$ cat src/rtl/fetch_pkg.sv
// Shared types and constants for the instruction-fetch stage.
// Latency: n/a (types only).
// Backpressure: n/a.
package fetch_pkg;

    localparam logic [31:0] NOP     = 32'h0000_0000;
    localparam int          ENTRY_W = 64;

    typedef enum logic [1:0] {
        S_REQ  = 2'd0,   // request outstanding, data is kept on ack
        S_DROP = 2'd1,   // request outstanding, data is thrown away on ack
        S_FULL = 2'd2    // buffer full, no request issued
    } state_t;

    // One buffered fetch: PC+4 of the instruction and the instruction word.
    typedef struct packed {
        logic [31:0] pc4;
        logic [31:0] ins;
    } entry_t;

endpackage

$ cat src/rtl/fetch_fifo.sv
// Small synchronous FIFO holding fetched {pc+4, instruction} entries.
// Latency: a push is visible at o_head the cycle after it is written into an empty FIFO.
// Backpressure: push is ignored only when full without a pop; flush empties and wins over push/pop.
// Ports: clk, rst (sync, active high), i_push/i_push_dat, i_pop, i_flush, o_count, o_head.
module fetch_fifo #(
    parameter int DEPTH = 2,
    parameter int W     = 64
) (
    input  logic                   clk,
    input  logic                   rst,
    input  logic                   i_push,
    input  logic [W-1:0]           i_push_dat,
    input  logic                   i_pop,
    input  logic                   i_flush,
    output logic [$clog2(DEPTH):0] o_count,
    output logic [W-1:0]           o_head
);

    localparam int AW = $clog2(DEPTH);
    localparam int CW = AW + 1;

    logic [W-1:0]  r_mem [DEPTH];
    logic [AW-1:0] r_rd;
    logic [AW-1:0] r_wr;
    logic [CW-1:0] r_count;
    logic          w_do_pop;
    logic          w_do_push;

    assign w_do_pop  = i_pop && (r_count != '0);
    // A pop frees the slot the same cycle, so push is accepted even when full.
    assign w_do_push = i_push && ((r_count != CW'(DEPTH)) || w_do_pop);

    always_ff @(posedge clk) begin
        if (rst || i_flush) begin
            r_rd    <= '0;
            r_wr    <= '0;
            r_count <= '0;
        end else begin
            if (w_do_push) r_wr <= r_wr + AW'(1);
            if (w_do_pop)  r_rd <= r_rd + AW'(1);
            r_count <= r_count + CW'(w_do_push) - CW'(w_do_pop);
        end
    end

    // Storage needs no reset: the count alone says which entries are live.
    always_ff @(posedge clk) begin
        if (w_do_push && !i_flush) r_mem[r_wr] <= i_push_dat;
    end

    assign o_count = r_count;
    assign o_head  = r_mem[r_rd];

endmodule

$ cat src/rtl/fetch_unit.sv
// Instruction fetch: owns the fetch PC, runs a req/ack handshake to instruction memory
// and buffers words for decode. Latency: ack in N -> word at id in N+1.
// Backpressure: stall holds the head; when the buffer is full no request is issued.
// Ports: clk, rst, stall, redirect/redirect_pc, im_req/im_addr/im_ack/im_rdata,
//        id_valid/id_ins/id_pc_plus_4.
module fetch_unit
    import fetch_pkg::*;
#(
    parameter logic [31:0] RESET_PC   = 32'h0000_0000,
    parameter int          IM_AW      = 10,
    parameter int          FIFO_DEPTH = 2
) (
    input  logic             clk,
    input  logic             rst,
    input  logic             stall,
    input  logic             redirect,
    input  logic [31:0]      redirect_pc,
    output logic             im_req,
    output logic [IM_AW-1:0] im_addr,
    input  logic             im_ack,
    input  logic [31:0]      im_rdata,
    output logic             id_valid,
    output logic [31:0]      id_ins,
    output logic [31:0]      id_pc_plus_4
);

    localparam int CW = $clog2(FIFO_DEPTH) + 1;

    state_t        r_state;
    logic [31:0]   r_pc;
    logic [31:0]   r_pend;

    logic [31:0]   w_tgt;
    logic          w_push;
    logic          w_pop;
    logic [CW-1:0] w_count;
    logic [CW-1:0] w_count_nxt;
    entry_t        w_push_dat;
    entry_t        w_head;

    assign w_tgt       = redirect_pc & ~32'd3;
    assign id_valid    = (w_count != '0);
    assign w_pop       = id_valid && !stall && !redirect;
    assign w_push      = (r_state == S_REQ) && im_ack && !redirect;
    assign w_push_dat  = '{pc4: r_pc + 32'd4, ins: im_rdata};
    assign w_count_nxt = w_count + CW'(w_push) - CW'(w_pop);

    fetch_fifo #(
        .DEPTH (FIFO_DEPTH),
        .W     (ENTRY_W)
    ) u_fifo (
        .clk        (clk),
        .rst        (rst),
        .i_push     (w_push),
        .i_push_dat (w_push_dat),
        .i_pop      (w_pop),
        .i_flush    (redirect),
        .o_count    (w_count),
        .o_head     (w_head)
    );

    always_ff @(posedge clk) begin
        if (rst) begin
            r_state <= S_REQ;
            r_pc    <= RESET_PC;
            r_pend  <= '0;
        end else begin
            case (r_state)
                S_REQ: begin
                    if (redirect) begin
                        if (im_ack) begin
                            r_pc <= w_tgt;
                        end else begin
                            // Request still in flight: remember target, discard its data later.
                            r_pend  <= w_tgt;
                            r_state <= S_DROP;
                        end
                    end else if (im_ack) begin
                        r_pc <= r_pc + 32'd4;
                        if (w_count_nxt == CW'(FIFO_DEPTH)) r_state <= S_FULL;
                    end
                end
                S_DROP: begin
                    if (im_ack) begin
                        // A redirect arriving with the ack is the newest target.
                        r_pc    <= redirect ? w_tgt : r_pend;
                        r_state <= S_REQ;
                    end else if (redirect) begin
                        r_pend <= w_tgt;
                    end
                end
                S_FULL: begin
                    if (redirect) begin
                        r_pc    <= w_tgt;
                        r_state <= S_REQ;
                    end else if (w_pop) begin
                        r_state <= S_REQ;
                    end
                end
                default: r_state <= S_REQ;
            endcase
        end
    end

    assign im_req       = !rst && (r_state != S_FULL);
    assign im_addr      = r_pc[IM_AW+1:2];
    assign id_ins       = id_valid ? w_head.ins : NOP;
    assign id_pc_plus_4 = id_valid ? w_head.pc4 : 32'h0;

endmodule
$ cat config.mk
export PLATFORM = ihp-sg13g2
export DESIGN_NAME = fetch_unit
export DESIGN_NICKNAME = d
export VERILOG_FILES = /design/src/rtl/fetch_pkg.sv /design/src/rtl/fetch_fifo.sv /design/src/rtl/fetch_unit.sv
export SDC_FILE = /design/constraint.sdc
export NUM_CORES = 1
export LEC_CHECK = 0
export BUFFER_PORTS_ARGS = -buffer_cell sg13g2_buf_2
export CAP_MARGIN = 20
export CORE_ASPECT_RATIO = 1.25
export CORE_MARGIN = 20
export CORE_UTILIZATION = 35
export DETAILED_ROUTE_END_ITERATION = 7
export PLACE_DENSITY = 0.61
export SETUP_SLACK_MARGIN = 0.5
export SLEW_MARGIN = 20
export SYNTH_ARGS = -nofsm -noshare
export SYNTH_HDL_FRONTEND = slang
export SYNTH_SLANG_ARGS = --single-unit
$ cat constraint.sdc
create_clock -name clk -period 1.87 [get_ports clk]
set_clock_uncertainty 0.15 [all_clocks]
set_input_delay 0.374 -clock clk [delete_from_list [all_inputs] [get_ports clk]]
set_output_delay 0.374 -clock clk [all_outputs]
set_load 0.01 [all_outputs]
Word-level counts from Yosys, hierarchy flattened. Memory sizes are Yosys's and may differ from the RTL's. A register that Yosys moved wholly into a read port is not among the register bits. Cells that the tools add are included.

Memories: 1. Input bits: 69. Logic and storage cells: 74. Output and inout port bits: 76. RAM bits: 128. Register bits after elaboration: 70.

Memories: u_fifo.r_mem (depth 2, bits a word 64, read ports 1, clocked after Yosys merged registers in 1, write ports 1, RTL line fetch_fifo.sv:22) `logic [W-1:0] r_mem [DEPTH];`.

Mux-type cells: 25. $add $sub $neg: 7. Eq/ne operators: 15. Reductions and logical operators: 20.

Operators by type and width (number): 32-bit 2-to-1 mux (11); 32-bit case mux with 3 select lines (1); 32-bit case mux with 2 select lines (1); 32-bit by 3-bit adder with 32-bit output, second input constant (1); 2-bit != test, second input constant (8); 2-bit 2-to-1 mux (7); 1-bit logical AND (8); 4-bit AND reduction (2); 3-bit by 2-bit != test with 1-bit output, second input constant (2); 3-bit != test, second input constant (2); 2-bit case mux with 3 select lines (1); 5-bit AND reduction (1); 2-bit by 1-bit adder with 2-bit output (2); 2-bit == test, second input constant (2); 1-bit 2-to-1 mux (4); 2-bit nonzero test (2); 2-bit by 1-bit subtractor with 2-bit output (2); 1-bit logical NOT (3); 3-bit nonzero test (1); 1-bit adder, second input constant (2); 2-bit by 1-bit == test with 1-bit output, second input constant (1); 2-bit logical NOT (1); 1-bit logical OR (2).

Depth between registers and ports, before layout. Gate-level depths: netlist of the first run.

Depth in word-level cells: 10. Depth in mapped cells: 10. Depth with buffers taken out: 5.

By module. From an unflattened synthesis of the first run, not the netlist that was laid out.

Cell total of the unflattened synthesis: 1048. Area total of the unflattened synthesis: 19526.5 um^2.

By module, submodules not included: fetch_fifo (times used 1, cells an instance 372, seq. area each 6515.5 um^2, area an instance 10804.8 um^2); fetch_unit (times used 1, cells an instance 676, seq. area each 3233.3 um^2, area an instance 8721.7 um^2).

Least setup slack after synthesis of the first run. Ideal clock, no wire load.

Path kind: register -> register. Start point: register r_pc[2]. End point: memory u_fifo.r_mem[1][62]. Clock period less this slack: 1.515 ns. Path slack: 0.355 ns. Stages on the path, launching flop included: 9. Data required time: 1.595 ns. Arrival: 1.240 ns. Cell sequence: dfrbpq_1 > buf_16 > nand4_1 > buf_4 > or4_2 > buf_2 > nor4_1 > xnor2_1 > o21ai_1.

Cells in the longest elaborated chain, start to end: 1.

RTL lines: start, declared (RTL line fetch_unit.sv:30) `logic [31:0] r_pc;`; start signal, assigned (RTL line fetch_unit.sv:72) `r_pc <= w_tgt;`; start signal, assigned (RTL line fetch_unit.sv:79) `r_pc <= r_pc + 32'd4;`; start signal, assigned (RTL line fetch_unit.sv:86) `r_pc <= redirect ? w_tgt : r_pend;`; 32-bit by 3-bit adder with 32-bit output (RTL line fetch_unit.sv:45) `assign w_push_dat = '{pc4: r_pc + 32'd4, ins: im_rdata};`; end, declared (RTL line fetch_fifo.sv:22).

Every way passes these cells.

==> impl_metrics.json, run 1 <==
{
  "cts_tree": "built",
  "antenna_found_initial": 0,
  "postRouteWirelength_um": 45050,
  "top_usage_layer": "Metal2",
  "crit_type": "flip-flop to output port",
  "utilization_pct": 51.00,
  "first_pass_iters": 4,
  "fin_crit_ns": 1.683,
  "ir_drop_uv": 4647,
  "min_from": "redirect_pc[14]",
  "cts.reportedPaths.clkPinSlew_ns": 0.03,
  "finalMaxSlewViolations": 0,
  "synthSimpleGateAreaFrac_pct": 21.21,
  "synthTopCellsByArea": "dfrbpq_1 50%, nand2_1 7.4%, mux2_1 6.5%",
  "netlist_instances": 1233,
  "yosysWarnings": 1,
  "violations": "fanout limit",
  "hold_path_depth": 3,
  "fin_nets": 1867,
  "grtUsagemetal3_pct": 11.64,
  "path_cells": "buf_16 > buf_16 > buf_1 > nand2b_1 > a21oi_2 > buf_2",
  "worst_pin_slew_ns": 0.2811,
  "cts_buffers": 49,
  "antenna_cells": 0,
  "synth_top_cell_by_area": "dfrbpq_1",
  "ys.flop_type": "dfrbpq_1",
  "portBuffers": 142,
  "worstPathMaxFanout": 7,
  "relSlewSlack_pct": 88.79,
  "cp_data_arrival_time_ns": 1.16,
  "die_area_um2": 76960,
  "synth_comb_area_leader": "simple AND/OR/NAND/NOR gates",
  "synth.avg_cell_area_um2": 15.97,
  "stdcell_area_um2": 28160,
  "syn-cell-area_um2": 19690,
  "reg2reg_to": "r_pc[12]$_SDFFE_PP0P_",
  "start_kind": "flip-flop",
  "insertion_delay_ns": 0.38,
  "multi_input_area_um2": 9350,
  "fin_crit_sh_pct": 90.00,
  "mostFrequentLayoutCell": "tiehi",
  "rsz0062_at_grt": "true",
  "dp.cells": 1598,
  "tap_cells": 0,
  "drive_gt1_share_pct": 27.57,
  "cts_root_buf": "buf_8",
  "place_area_um2": 22830,
  "total_power_mw": 11.74,
  "detail_route.wl_per_cell_um": 24.99,
  "die_height_um": 305.2,
  "grt_max_degree": 17,
  "coreArea_um2": 55210,
  "synth_xor_area_share_pct": 2.359,
  "crit_buf_inv": 4,
  "synth-compound-area-share_pct": 14.38,
  "power.leakage_nw": 1906,
  "final_cell_mix": "199 x tiehi, 197 x buf_2, 175 x dfrbpq_1",
  "cp_data_required_time_ns": 1.35,
  "metal2_usage_pct": 19.02,
  "synth_top_area_share_pct": 49.50,
  "initial_core_util_pct": 35.67,
  "seq_area_um2": 9792,
  "grt_overflow": 0,
  "synthToLayoutAreaGrowth_pct": 42.98,
  "hpwl_um": 33330,
  "final_hold_viol_count": 0,
  "gp_congestion": 0.5426,
  "setup_viol": 0,
  "via_per_inst": 5.536,
  "chipWidth_um": 252.2,
  "ctsLongestPathBuffers": 3,
  "max_cap_viol_count": 0,
  "outcome": "finished, violations left",
  "timing.setup.tns_ns": 0,
  "slowest_stage": "dfrbpq_2",
  "dr_total_vias": 9982,
  "r2r-start": "r_pc[3]$_SDFFE_PP0P_",
  "stdcell_count": 1803,
  "reg2reg_depth": 10,
  "metal4_usage_pct": 0.1242,
  "synth_cell_type_count": 34,
  "num-fill-cells": 3130,
  "crit_top_cell": "buf_16",
  "grt_pass1_wl_um": 67690,
  "p_per_area_nw_per_um2": 416.8,
  "hold_class": "input pin to flip-flop",
  "cts.sinks": 199,
  "ys_ff_latch": 199,
  "ys_seq_area_share_pct": 49.50,
  "h-tree-depth": 5,
  "num_rows": 69,
  "crit_family": "buffers and inverters",
  "drv_fanout": 1,
  "drc": 0,
  "hold-path-endpoint": "r_pend[14]$_SDFFE_PP0P_",
  "r2r_slack_ns": 0.33,
  "ioPinCount": 145,
  "cp-end-kind": "output port",
  "max_stage_delay_ns": 0.22,
  "timing.fmax_ghz": 0.5942,
  "drt_iter0_drc": 475,
  "grtUsageTotal_pct": 7.491,
  "grt_pass1_vias": 9973,
  "muxShareOfSynthArea_pct": 6.542,
  "ant_nets": 0
}
[worst reg2reg max path, stage delays in order (launching register included)]
cell and delay, ns:
dfrbpq_2 0.19, nand4_1 0.11, buf_2 0.14, buf_2 0.10, nor3_2 0.15, buf_1 0.11, buf_2 0.08, nand2_2 0.05
xor2_1 0.10, buf_1 0.09, a221oi_1 0.13
[synth_stat cells (all sizes together), types with 11 or more instances]
library cell  instances
nand2               202
dfrbpq              199
a21oi               132
o21ai               125
buf                 123
nand2b               98
mux2                 71
nor2                 43
nor3                 30
nand3                24
inv                  22
and2                 21
xnor2                21
a221oi               18
a22oi                15
nand4                15
nor2b                13
nor4                 13
xor2                 11
[layout make-up]
class	count	area share, %
inverters	22	0.4704
tie cells	199	5.129
flip-flops and latches	199	34.78
clock buffers	49	5.342
repair buffers	439	20.94
multi-input cells	888	33.20
clock inverters	7	0.1353
[repair_timing]
action	CTS	global route
endpoints found under the hold margin	27	4
pin swaps	117	55
endpoints found under the setup margin	182	252
resized for setup	207	148
hold buffers	19	4
setup buffers	76	50
[routing by layer]
layer,up-vias,routed length [um]
Metal1,5304,-
Metal2,4482,24730
Metal3,196,19090
Metal4,0,1239
Metal5,-,0
[worst max path at each step]
stage | from | end | slack [ns] | cells past startpoint
after floorplan | r_pc[2]$_SDFFE_PP0P_ | r_pc[18]$_SDFFE_PP0P_ | 0.43 | 7
after global routing | flip-flop | id_ins[1] | 0.07 | 6
after CTS | flip-flop | id_pc_plus_4[22] | 0.16 | 6
final | flip-flop | id_ins[1] | 0.19 | 6
after global placement | im_ack | u_fifo.r_mem[0][0]$_DFFE_PP_ | 0.17 | 7
after detailed placement | im_ack | u_fifo.r_mem[0][0]$_DFFE_PP_ | 0.16 | 7
[registers in the layout (all words and copies together), names as in the netlist, named ones only]
name and cells:
u_fifo.r_wr 1, r_pc 32, r_state 2, r_pend 32
u_fifo.r_rd 1, u_fifo.o_count 2, u_fifo.r_mem 128
[kinds of logic (layout without fill, tap and decap cells)]
| kind of cell | Yosys count | after routing |
|---|---|---|
| mux | 71 | 71 |
| flops | 199 | 199 |
| compound gates | 296 | 296 |
| other cells | 1 | 199 |
| xor+xnor | 32 | 32 |
| simple gates | 489 | 489 |
| buf+inv | 145 | 517 |
[per-stage QoR]
step / setup WS (ns) / hold slack, ns
after detailed placement: 0.1557 / 0.1223
after global routing: 0.07411 / 0.0004795
after global placement: 0.1712 / 0.1178
after floorplan: 0.4281 / 0.1049
after CTS: 0.1628 / 0.001246
final: 0.1870 / 0.02746
[where the power goes]
group / switching [mW] / internal [mW]
Combinational: 0.567 / 0.612
Clock: 1.34 / 2.55
Sequential: 0.205 / 6.46
No activity file was read; power rests on OpenSTA's default activity.
==> inputs of run 2 (changes only) <==
--- a/config.mk
+++ b/config.mk
@@ -12,6 +12,7 @@
 export CORE_UTILIZATION = 35
 export DETAILED_ROUTE_END_ITERATION = 7
 export PLACE_DENSITY = 0.61
+export RECOVER_POWER = 100
 export SETUP_SLACK_MARGIN = 0.5
 export SLEW_MARGIN = 20
 export SYNTH_ARGS = -nofsm -noshare
==> run 2 against run 1 <==
Net effect: the run still ends with fanout limit unresolved; largest power group unchanged; sequential cell count is the same; cell area fell by 3.8%; register-to-register slack got worse by 0.12 ns; die area did not move.
==> impl_metrics.json, run 2 (synthesis results as in run 1) <==
{
  "cts.reportedPaths.clkPinSlew_ns": 0.03,
  "grt_pass1_wl_um": 67690,
  "grt_pass1_vias": 9973,
  "cts.sinks": 199,
  "num-fill-cells": 3257,
  "worstSetupPathDepth": 5,
  "ir_drop_uv": 6120,
  "rsz0062_at_grt": "true",
  "largest-register": "u_fifo.r_mem",
  "seq_area_um2": 9787,
  "stdcell_area_um2": 27090,
  "worst_pin_slew_ns": 0.2855,
  "grt_max_degree": 17,
  "grtUsageTotal_pct": 7.491,
  "via_per_inst": 5.548,
  "r2r-start": "r_pc[3]$_SDFFE_PP0P_",
  "tap_cells": 0,
  "start_kind": "flip-flop",
  "place_area_um2": 22830,
  "p_per_area_nw_per_um2": 429.5,
  "coreArea_um2": 55210,
  "drt_iter0_drc": 494,
  "drc": 0,
  "hold_class": "input pin to flip-flop",
  "reg2reg_to": "r_pc[12]$_SDFFE_PP0P_",
  "slowest_stage": "dfrbpq_2",
  "cp_data_required_time_ns": 1.35,
  "ant_nets": 0,
  "timing.fmax_ghz": 0.5884,
  "largest_reg_flops": 128,
  "die_area_um2": 76960,
  "h-tree-depth": 5,
  "cts_tree": "built",
  "ioPinCount": 145,
  "mostFrequentLayoutCell": "buf_1",
  "finalMaxSlewViolations": 0,
  "hold-path-endpoint": "r_pend[14]$_SDFFE_PP0P_",
  "r2r_slack_ns": 0.21,
  "crit_type": "flip-flop to output port",
  "fin_crit_ns": 1.700,
  "final_cell_mix": "232 x buf_1, 199 x tiehi, 178 x dfrbpq_1",
  "grt_overflow": 0,
  "detail_route.wl_per_cell_um": 24.95,
  "chipWidth_um": 252.2,
  "fin_crit_sh_pct": 90.89,
  "reg_top3": "u_fifo.r_mem x128, r_pc x32, r_pend x32",
  "setup_viol": 0,
  "gp_congestion": 0.5426,
  "violations": "fanout limit",
  "num_rows": 69,
  "antenna_cells": 0,
  "die_height_um": 305.2,
  "cts_buffers": 49,
  "crit_family": "buffers and inverters",
  "synthToLayoutAreaGrowth_pct": 37.55,
  "crit_buf_inv": 3,
  "drive_gt1_share_pct": 19.47,
  "initial_core_util_pct": 35.67,
  "power.leakage_nw": 1930,
  "fin_nets": 1867,
  "ctsLongestPathBuffers": 3,
  "max_stage_delay_ns": 0.22,
  "relSlewSlack_pct": 88.61,
  "min_from": "redirect_pc[14]",
  "dr_total_vias": 10000,
  "outcome": "finished, violations left",
  "cp_data_arrival_time_ns": 1.18,
  "multi_input_area_um2": 9179,
  "cp-end-kind": "output port",
  "first_pass_iters": 4,
  "cts_root_buf": "buf_8",
  "timing.setup.tns_ns": 0,
  "portBuffers": 142,
  "worstPathMaxFanout": 8,
  "antenna_found_initial": 0,
  "reg2reg_depth": 10,
  "hpwl_um": 33330,
  "hold_path_depth": 3,
  "drv_fanout": 1,
  "postRouteWirelength_um": 44990,
  "insertion_delay_ns": 0.38,
  "path_cells": "buf_16 > buf_8 > nand2b_1 > a21oi_1 > buf_2",
  "dp.cells": 1598,
  "stdcell_count": 1803,
  "max_cap_viol_count": 0,
  "final_hold_viol_count": 0
}
run 2: changes by cell type in the layout (fill, tap and decap cells not counted), moves of 4 or more:
cell     before  now
a21oi_1      86   98
buf_1       119  232
nand2_2      39   35
nand2_1     163  167
nor4_1        4    8
buf_2       197  118
a21oi_2      46   34
buf_16       47   36
nor4_2        9    5
buf_8        84   66
buf_4        18   13
run 2: per-stage QoR:
stage	power, mW	utilization [%]	setup WS [ns]	hold WS (ns)
floorplan	7.362	-	0.4281	0.1049
global placement	7.603	41.36	0.1712	0.1178
detailed placement	7.634	41.36	0.1557	0.1223
CTS	11.65	47.80	0.1628	0.001246
global route	12.04	49.07	0.05836	0.0004618
finish	11.64	49.07	0.1704	0.02960
run 2: layout make-up:
class / count / share of cell area (%)
multi-input combinational: 888 / 33.88
inverter: 22 / 0.4889
sequential: 199 / 36.13
timing repair buffer: 439 / 18.47
tie: 199 / 5.332
clock inverter: 7 / 0.1407
clock buffer: 49 / 5.553
run 2: repair_timing:
action / in CTS / in global routing
setup endpoints to repair: 182 / 252
resized for setup: 207 / 148
setup buffers: 76 / 50
hold endpoints to repair: 27 / 4
pin swaps: 117 / 55
gates cloned: 0 / 0
hold buffers: 19 / 4
run 2: worst max path at each step:
stage                         start                           end  slack [ns]
2_1_floorplan  r_pc[2]$_SDFFE_PP0P_         r_pc[18]$_SDFFE_PP0P_        0.43
3_3_place_gp                 im_ack  u_fifo.r_mem[0][0]$_DFFE_PP_        0.17
3_5_place_dp                 im_ack  u_fifo.r_mem[0][0]$_DFFE_PP_        0.16
4_1_cts                   flip-flop              id_pc_plus_4[22]        0.16
5_1_grt                   flip-flop              id_pc_plus_4[31]        0.06
6_report                  flip-flop              id_pc_plus_4[18]        0.17
run 2: power by group:
group,switching [mW],total [mW],internal (mW)
clock,1.33,3.89,2.55
sequential,0.203,6.66,6.46
combinational,0.551,1.09,0.536
run 2: metal layers:
layer   global-route usage (%)  wire length [um]  part of all wire [%]  up-vias
Metal5                       0                 0                     0        -
Metal1                       -                 -                     -     5302
Metal2                   19.02             24410                    54     4487
Metal3                   11.64             19140                    43      214
Metal4                  0.1242              1438                   3.2        0
run 2: worst register-to-register path, delay by kind of cell, from the launching register on:
kind | cells | stage delay, ns
AOI/OAI and AO/OA | 1 | 0.13
buffers and inverters | 5 | 0.55
xor gates and xnor gates | 1 | 0.10
and+or+nand+nor | 3 | 0.39
DFF | 1 | 0.19
==> inputs of run 3 (changes only) <==
--- a/config.mk
+++ b/config.mk
@@ -17,4 +17,5 @@
 export SLEW_MARGIN = 20
 export SYNTH_ARGS = -nofsm -noshare
 export SYNTH_HDL_FRONTEND = slang
+export SYNTH_HIERARCHICAL = 1
 export SYNTH_SLANG_ARGS = --single-unit
==> run 3 against run 2 <==
Net effect: the run still ends with fanout limit unresolved; wire length down 16%; via count shrank 17%; sequential power is essentially flat; synthesized cell count decreased by 15%; clock power is 1% lower; area after synthesis decreased by 0.85%; non-clock buffer count is 78 lower; register-to-register slack got worse by 0.07 ns; first-iteration DRC count fell by 38%; count of clock-buffer cells in the layout unchanged; maximum frequency is 1.9% lower.
==> impl_metrics.json, run 3 <==
{
  "outcome": "finished, violations left",
  "violations": "fanout limit",
  "synth_top_area_share_pct": 49.93,
  "place_area_um2": 22400,
  "p_per_area_nw_per_um2": 455.1,
  "timing.setup.tns_ns": 0,
  "drv_fanout": 1,
  "ys_ff_latch": 199,
  "tap_cells": 0,
  "utilization_pct": 46.58,
  "ir_drop_uv": 9834,
  "drc": 0,
  "h-tree-depth": 5,
  "drive_gt1_share_pct": 21.62,
  "path_cells": "nand4_1 > buf_1 > nor4_1 > buf_1 > buf_1 > dlygate4sd1_1 > nand3_1 > xor2_1 > inv_1 > mux2_2",
  "relSlewSlack_pct": 87.23,
  "die_height_um": 304.1,
  "hold_class": "input pin to flip-flop",
  "netlist_instances": 1048,
  "grt_overflow": 0,
  "drt_iter0_drc": 305,
  "antenna_cells": 0,
  "finalMaxSlewViolations": 0,
  "ioPinCount": 145,
  "dr_total_vias": 8343,
  "setup_slack_ns": 0.1369,
  "ant_nets": 0,
  "crit_type": "flip-flop to flip-flop",
  "place_ws_ns": 0.003739,
  "synth_top_cell_by_area": "dfrbpq_1",
  "stdcell_count": 1568,
  "crit_buf_inv": 5,
  "cp_data_required_time_ns": 1.98,
  "gp_congestion": 0.4814,
  "final_hold_viol_count": 0,
  "chipWidth_um": 251.3,
  "reg_top3": "u_fifo/r_mem x128, r_pc x32, r_pend x32",
  "stdcell_area_um2": 25600,
  "timing.fmax_ghz": 0.5770,
  "crit_top_cell": "buf_1",
  "max_cap_viol_count": 0,
  "final_cell_mix": "199 x tiehi, 194 x buf_1, 190 x dfrbpq_1",
  "total_power_mw": 11.65,
  "rsz0062_at_grt": "true",
  "dp.cells": 1415,
  "largest-register": "u_fifo/r_mem",
  "ys.flop_type": "dfrbpq_1",
  "start_kind": "flip-flop",
  "yosysMostFrequentCell": "dfrbpq_1",
  "cp_data_arrival_time_ns": 1.85,
  "cts_tree": "built",
  "fin_nets": 1632,
  "insertion_delay_ns": 0.38,
  "coreArea_um2": 54960,
  "cts_root_buf": "buf_8",
  "max_stage_delay_ns": 0.18,
  "worstPathMaxFanout": 7,
  "synthTopCellsByCount": "199 x dfrbpq_1, 102 x mux2_1, 101 x o21ai_1, 95 x a21oi_1, 90 x mux2_2",
  "initial_core_util_pct": 35.53,
  "hpwl_um": 29120,
  "num_rows": 69,
  "first_pass_iters": 4,
  "fin_crit_sh_pct": 92.68,
  "synthTopCellsByArea": "dfrbpq_1 50%, mux2_1 9.5%, mux2_2 9.2%",
  "largest_reg_flops": 128,
  "cts.sinks": 199,
  "postRouteWirelength_um": 37970,
  "syn-cell-area_um2": 19530,
  "die_area_um2": 76400,
  "grt_pass1_vias": 9056,
  "mostFrequentLayoutCell": "tiehi",
  "power.leakage_nw": 2004,
  "synth_cell_type_count": 34,
  "ctsLongestPathBuffers": 3,
  "detail_route.wl_per_cell_um": 24.22,
  "portBuffers": 142,
  "fin_crit_ns": 1.733,
  "whs_ns": 0.02614,
  "cts.reportedPaths.clkPinSlew_ns": 0.03,
  "grtUsageTotal_pct": 6.544,
  "synth.avg_cell_area_um2": 18.63,
  "setup_viol": 0,
  "via_per_inst": 5.321,
  "crit_family": "buffers and inverters",
  "grt_pass1_wl_um": 58950,
  "slowest_stage": "dfrbpq_2",
  "worst_pin_slew_ns": 0.3201,
  "ys_seq_area_share_pct": 49.93,
  "grt_max_degree": 17,
  "cts_buffers": 49,
  "yosysWarnings": 4,
  "cp-end-kind": "flip-flop",
  "antenna_found_initial": 0,
  "synthToLayoutAreaGrowth_pct": 31.10
}
## run 3: changes by cell type after synthesis, sizes merged, moves of 16 or more
cell    before  now
nand2      202   72
a21oi      132   97
nand3       24    8
o21ai      125  101
nand2b      98   33
buf        123   94
mux2        71  192
and2        21   73
## run 3: area by class of cell
class                           count  area, um2
Fill cell                        3256      29360
Sequential cell                   199       9765
Inverter                           31      174.2
Multi-Input combinational cell    722       8735
Clock inverter                      7      38.10
Clock buffer                       49       1504
Timing Repair Buffer              361       3939
Tie cell                          199       1444
## run 3: report_power, final
| group | internal (mW) | switching [mW] | total (mW) |
|---|---|---|---|
| Sequential | 6.47 | 0.189 | 6.65 |
| Combinational | 0.671 | 0.481 | 1.15 |
| Clock | 2.55 | 1.29 | 3.84 |
## run 3: kinds of logic after synthesis
| logic type | share of synthesized area [%] |
|---|---|
| flip-flops | 49.93 |
| AO/OA/AOI/OAI | 10.03 |
| other | 0.07434 |
| buffers and inverters | 5.975 |
| multiplexers | 18.68 |
| XOR/XNOR | 2.379 |
| AND/OR/NAND/NOR | 12.93 |
## run 3: metal layers
layer	global-route usage (%)	vias up	wire length [um]
Metal1	-	4597	-
Metal2	16.15	3644	20650
Metal3	10.49	102	16630
Metal4	0.03357	0	698
Metal5	0	-	0
## run 3: final timing paths
kind                                        startpoint                       endpoint  slack [ns]  depth (start not counted)
worst min-delay path                    redirect_pc[9]         r_pend[9]$_SDFFE_PP0P_        0.03                          3
worst min register to register  r_pend[1]$_SDFFE_PP0P_         r_pend[1]$_SDFFE_PP0P_        0.12                          1
worst max-delay path              r_pc[4]$_SDFFE_PP0P_  u_fifo/r_mem[0][57]$_DFFE_PP_        0.14                         10
worst max register to register    r_pc[4]$_SDFFE_PP0P_  u_fifo/r_mem[0][57]$_DFFE_PP_        0.14                         10
## run 3: timing repair
action / CTS / global route
cloned: 0 / 0
setup buffers: 70 / 23
endpoints found under the hold margin: 3 / 1
resized for setup: 145 / 57
pin swaps: 23 / 31
setup endpoints to repair: 241 / 253
hold buffers: 3 / 1
## run 3: worst reg2reg max path: stages (launching register included)
cell and delay, ns:
dfrbpq_2 0.18, nand4_1 0.13, buf_1 0.10, nor4_1 0.15, buf_1 0.16, buf_1 0.16
dlygate4sd1_1 0.18, nand3_1 0.09, xor2_1 0.11, inv_1 0.06, mux2_2 0.13
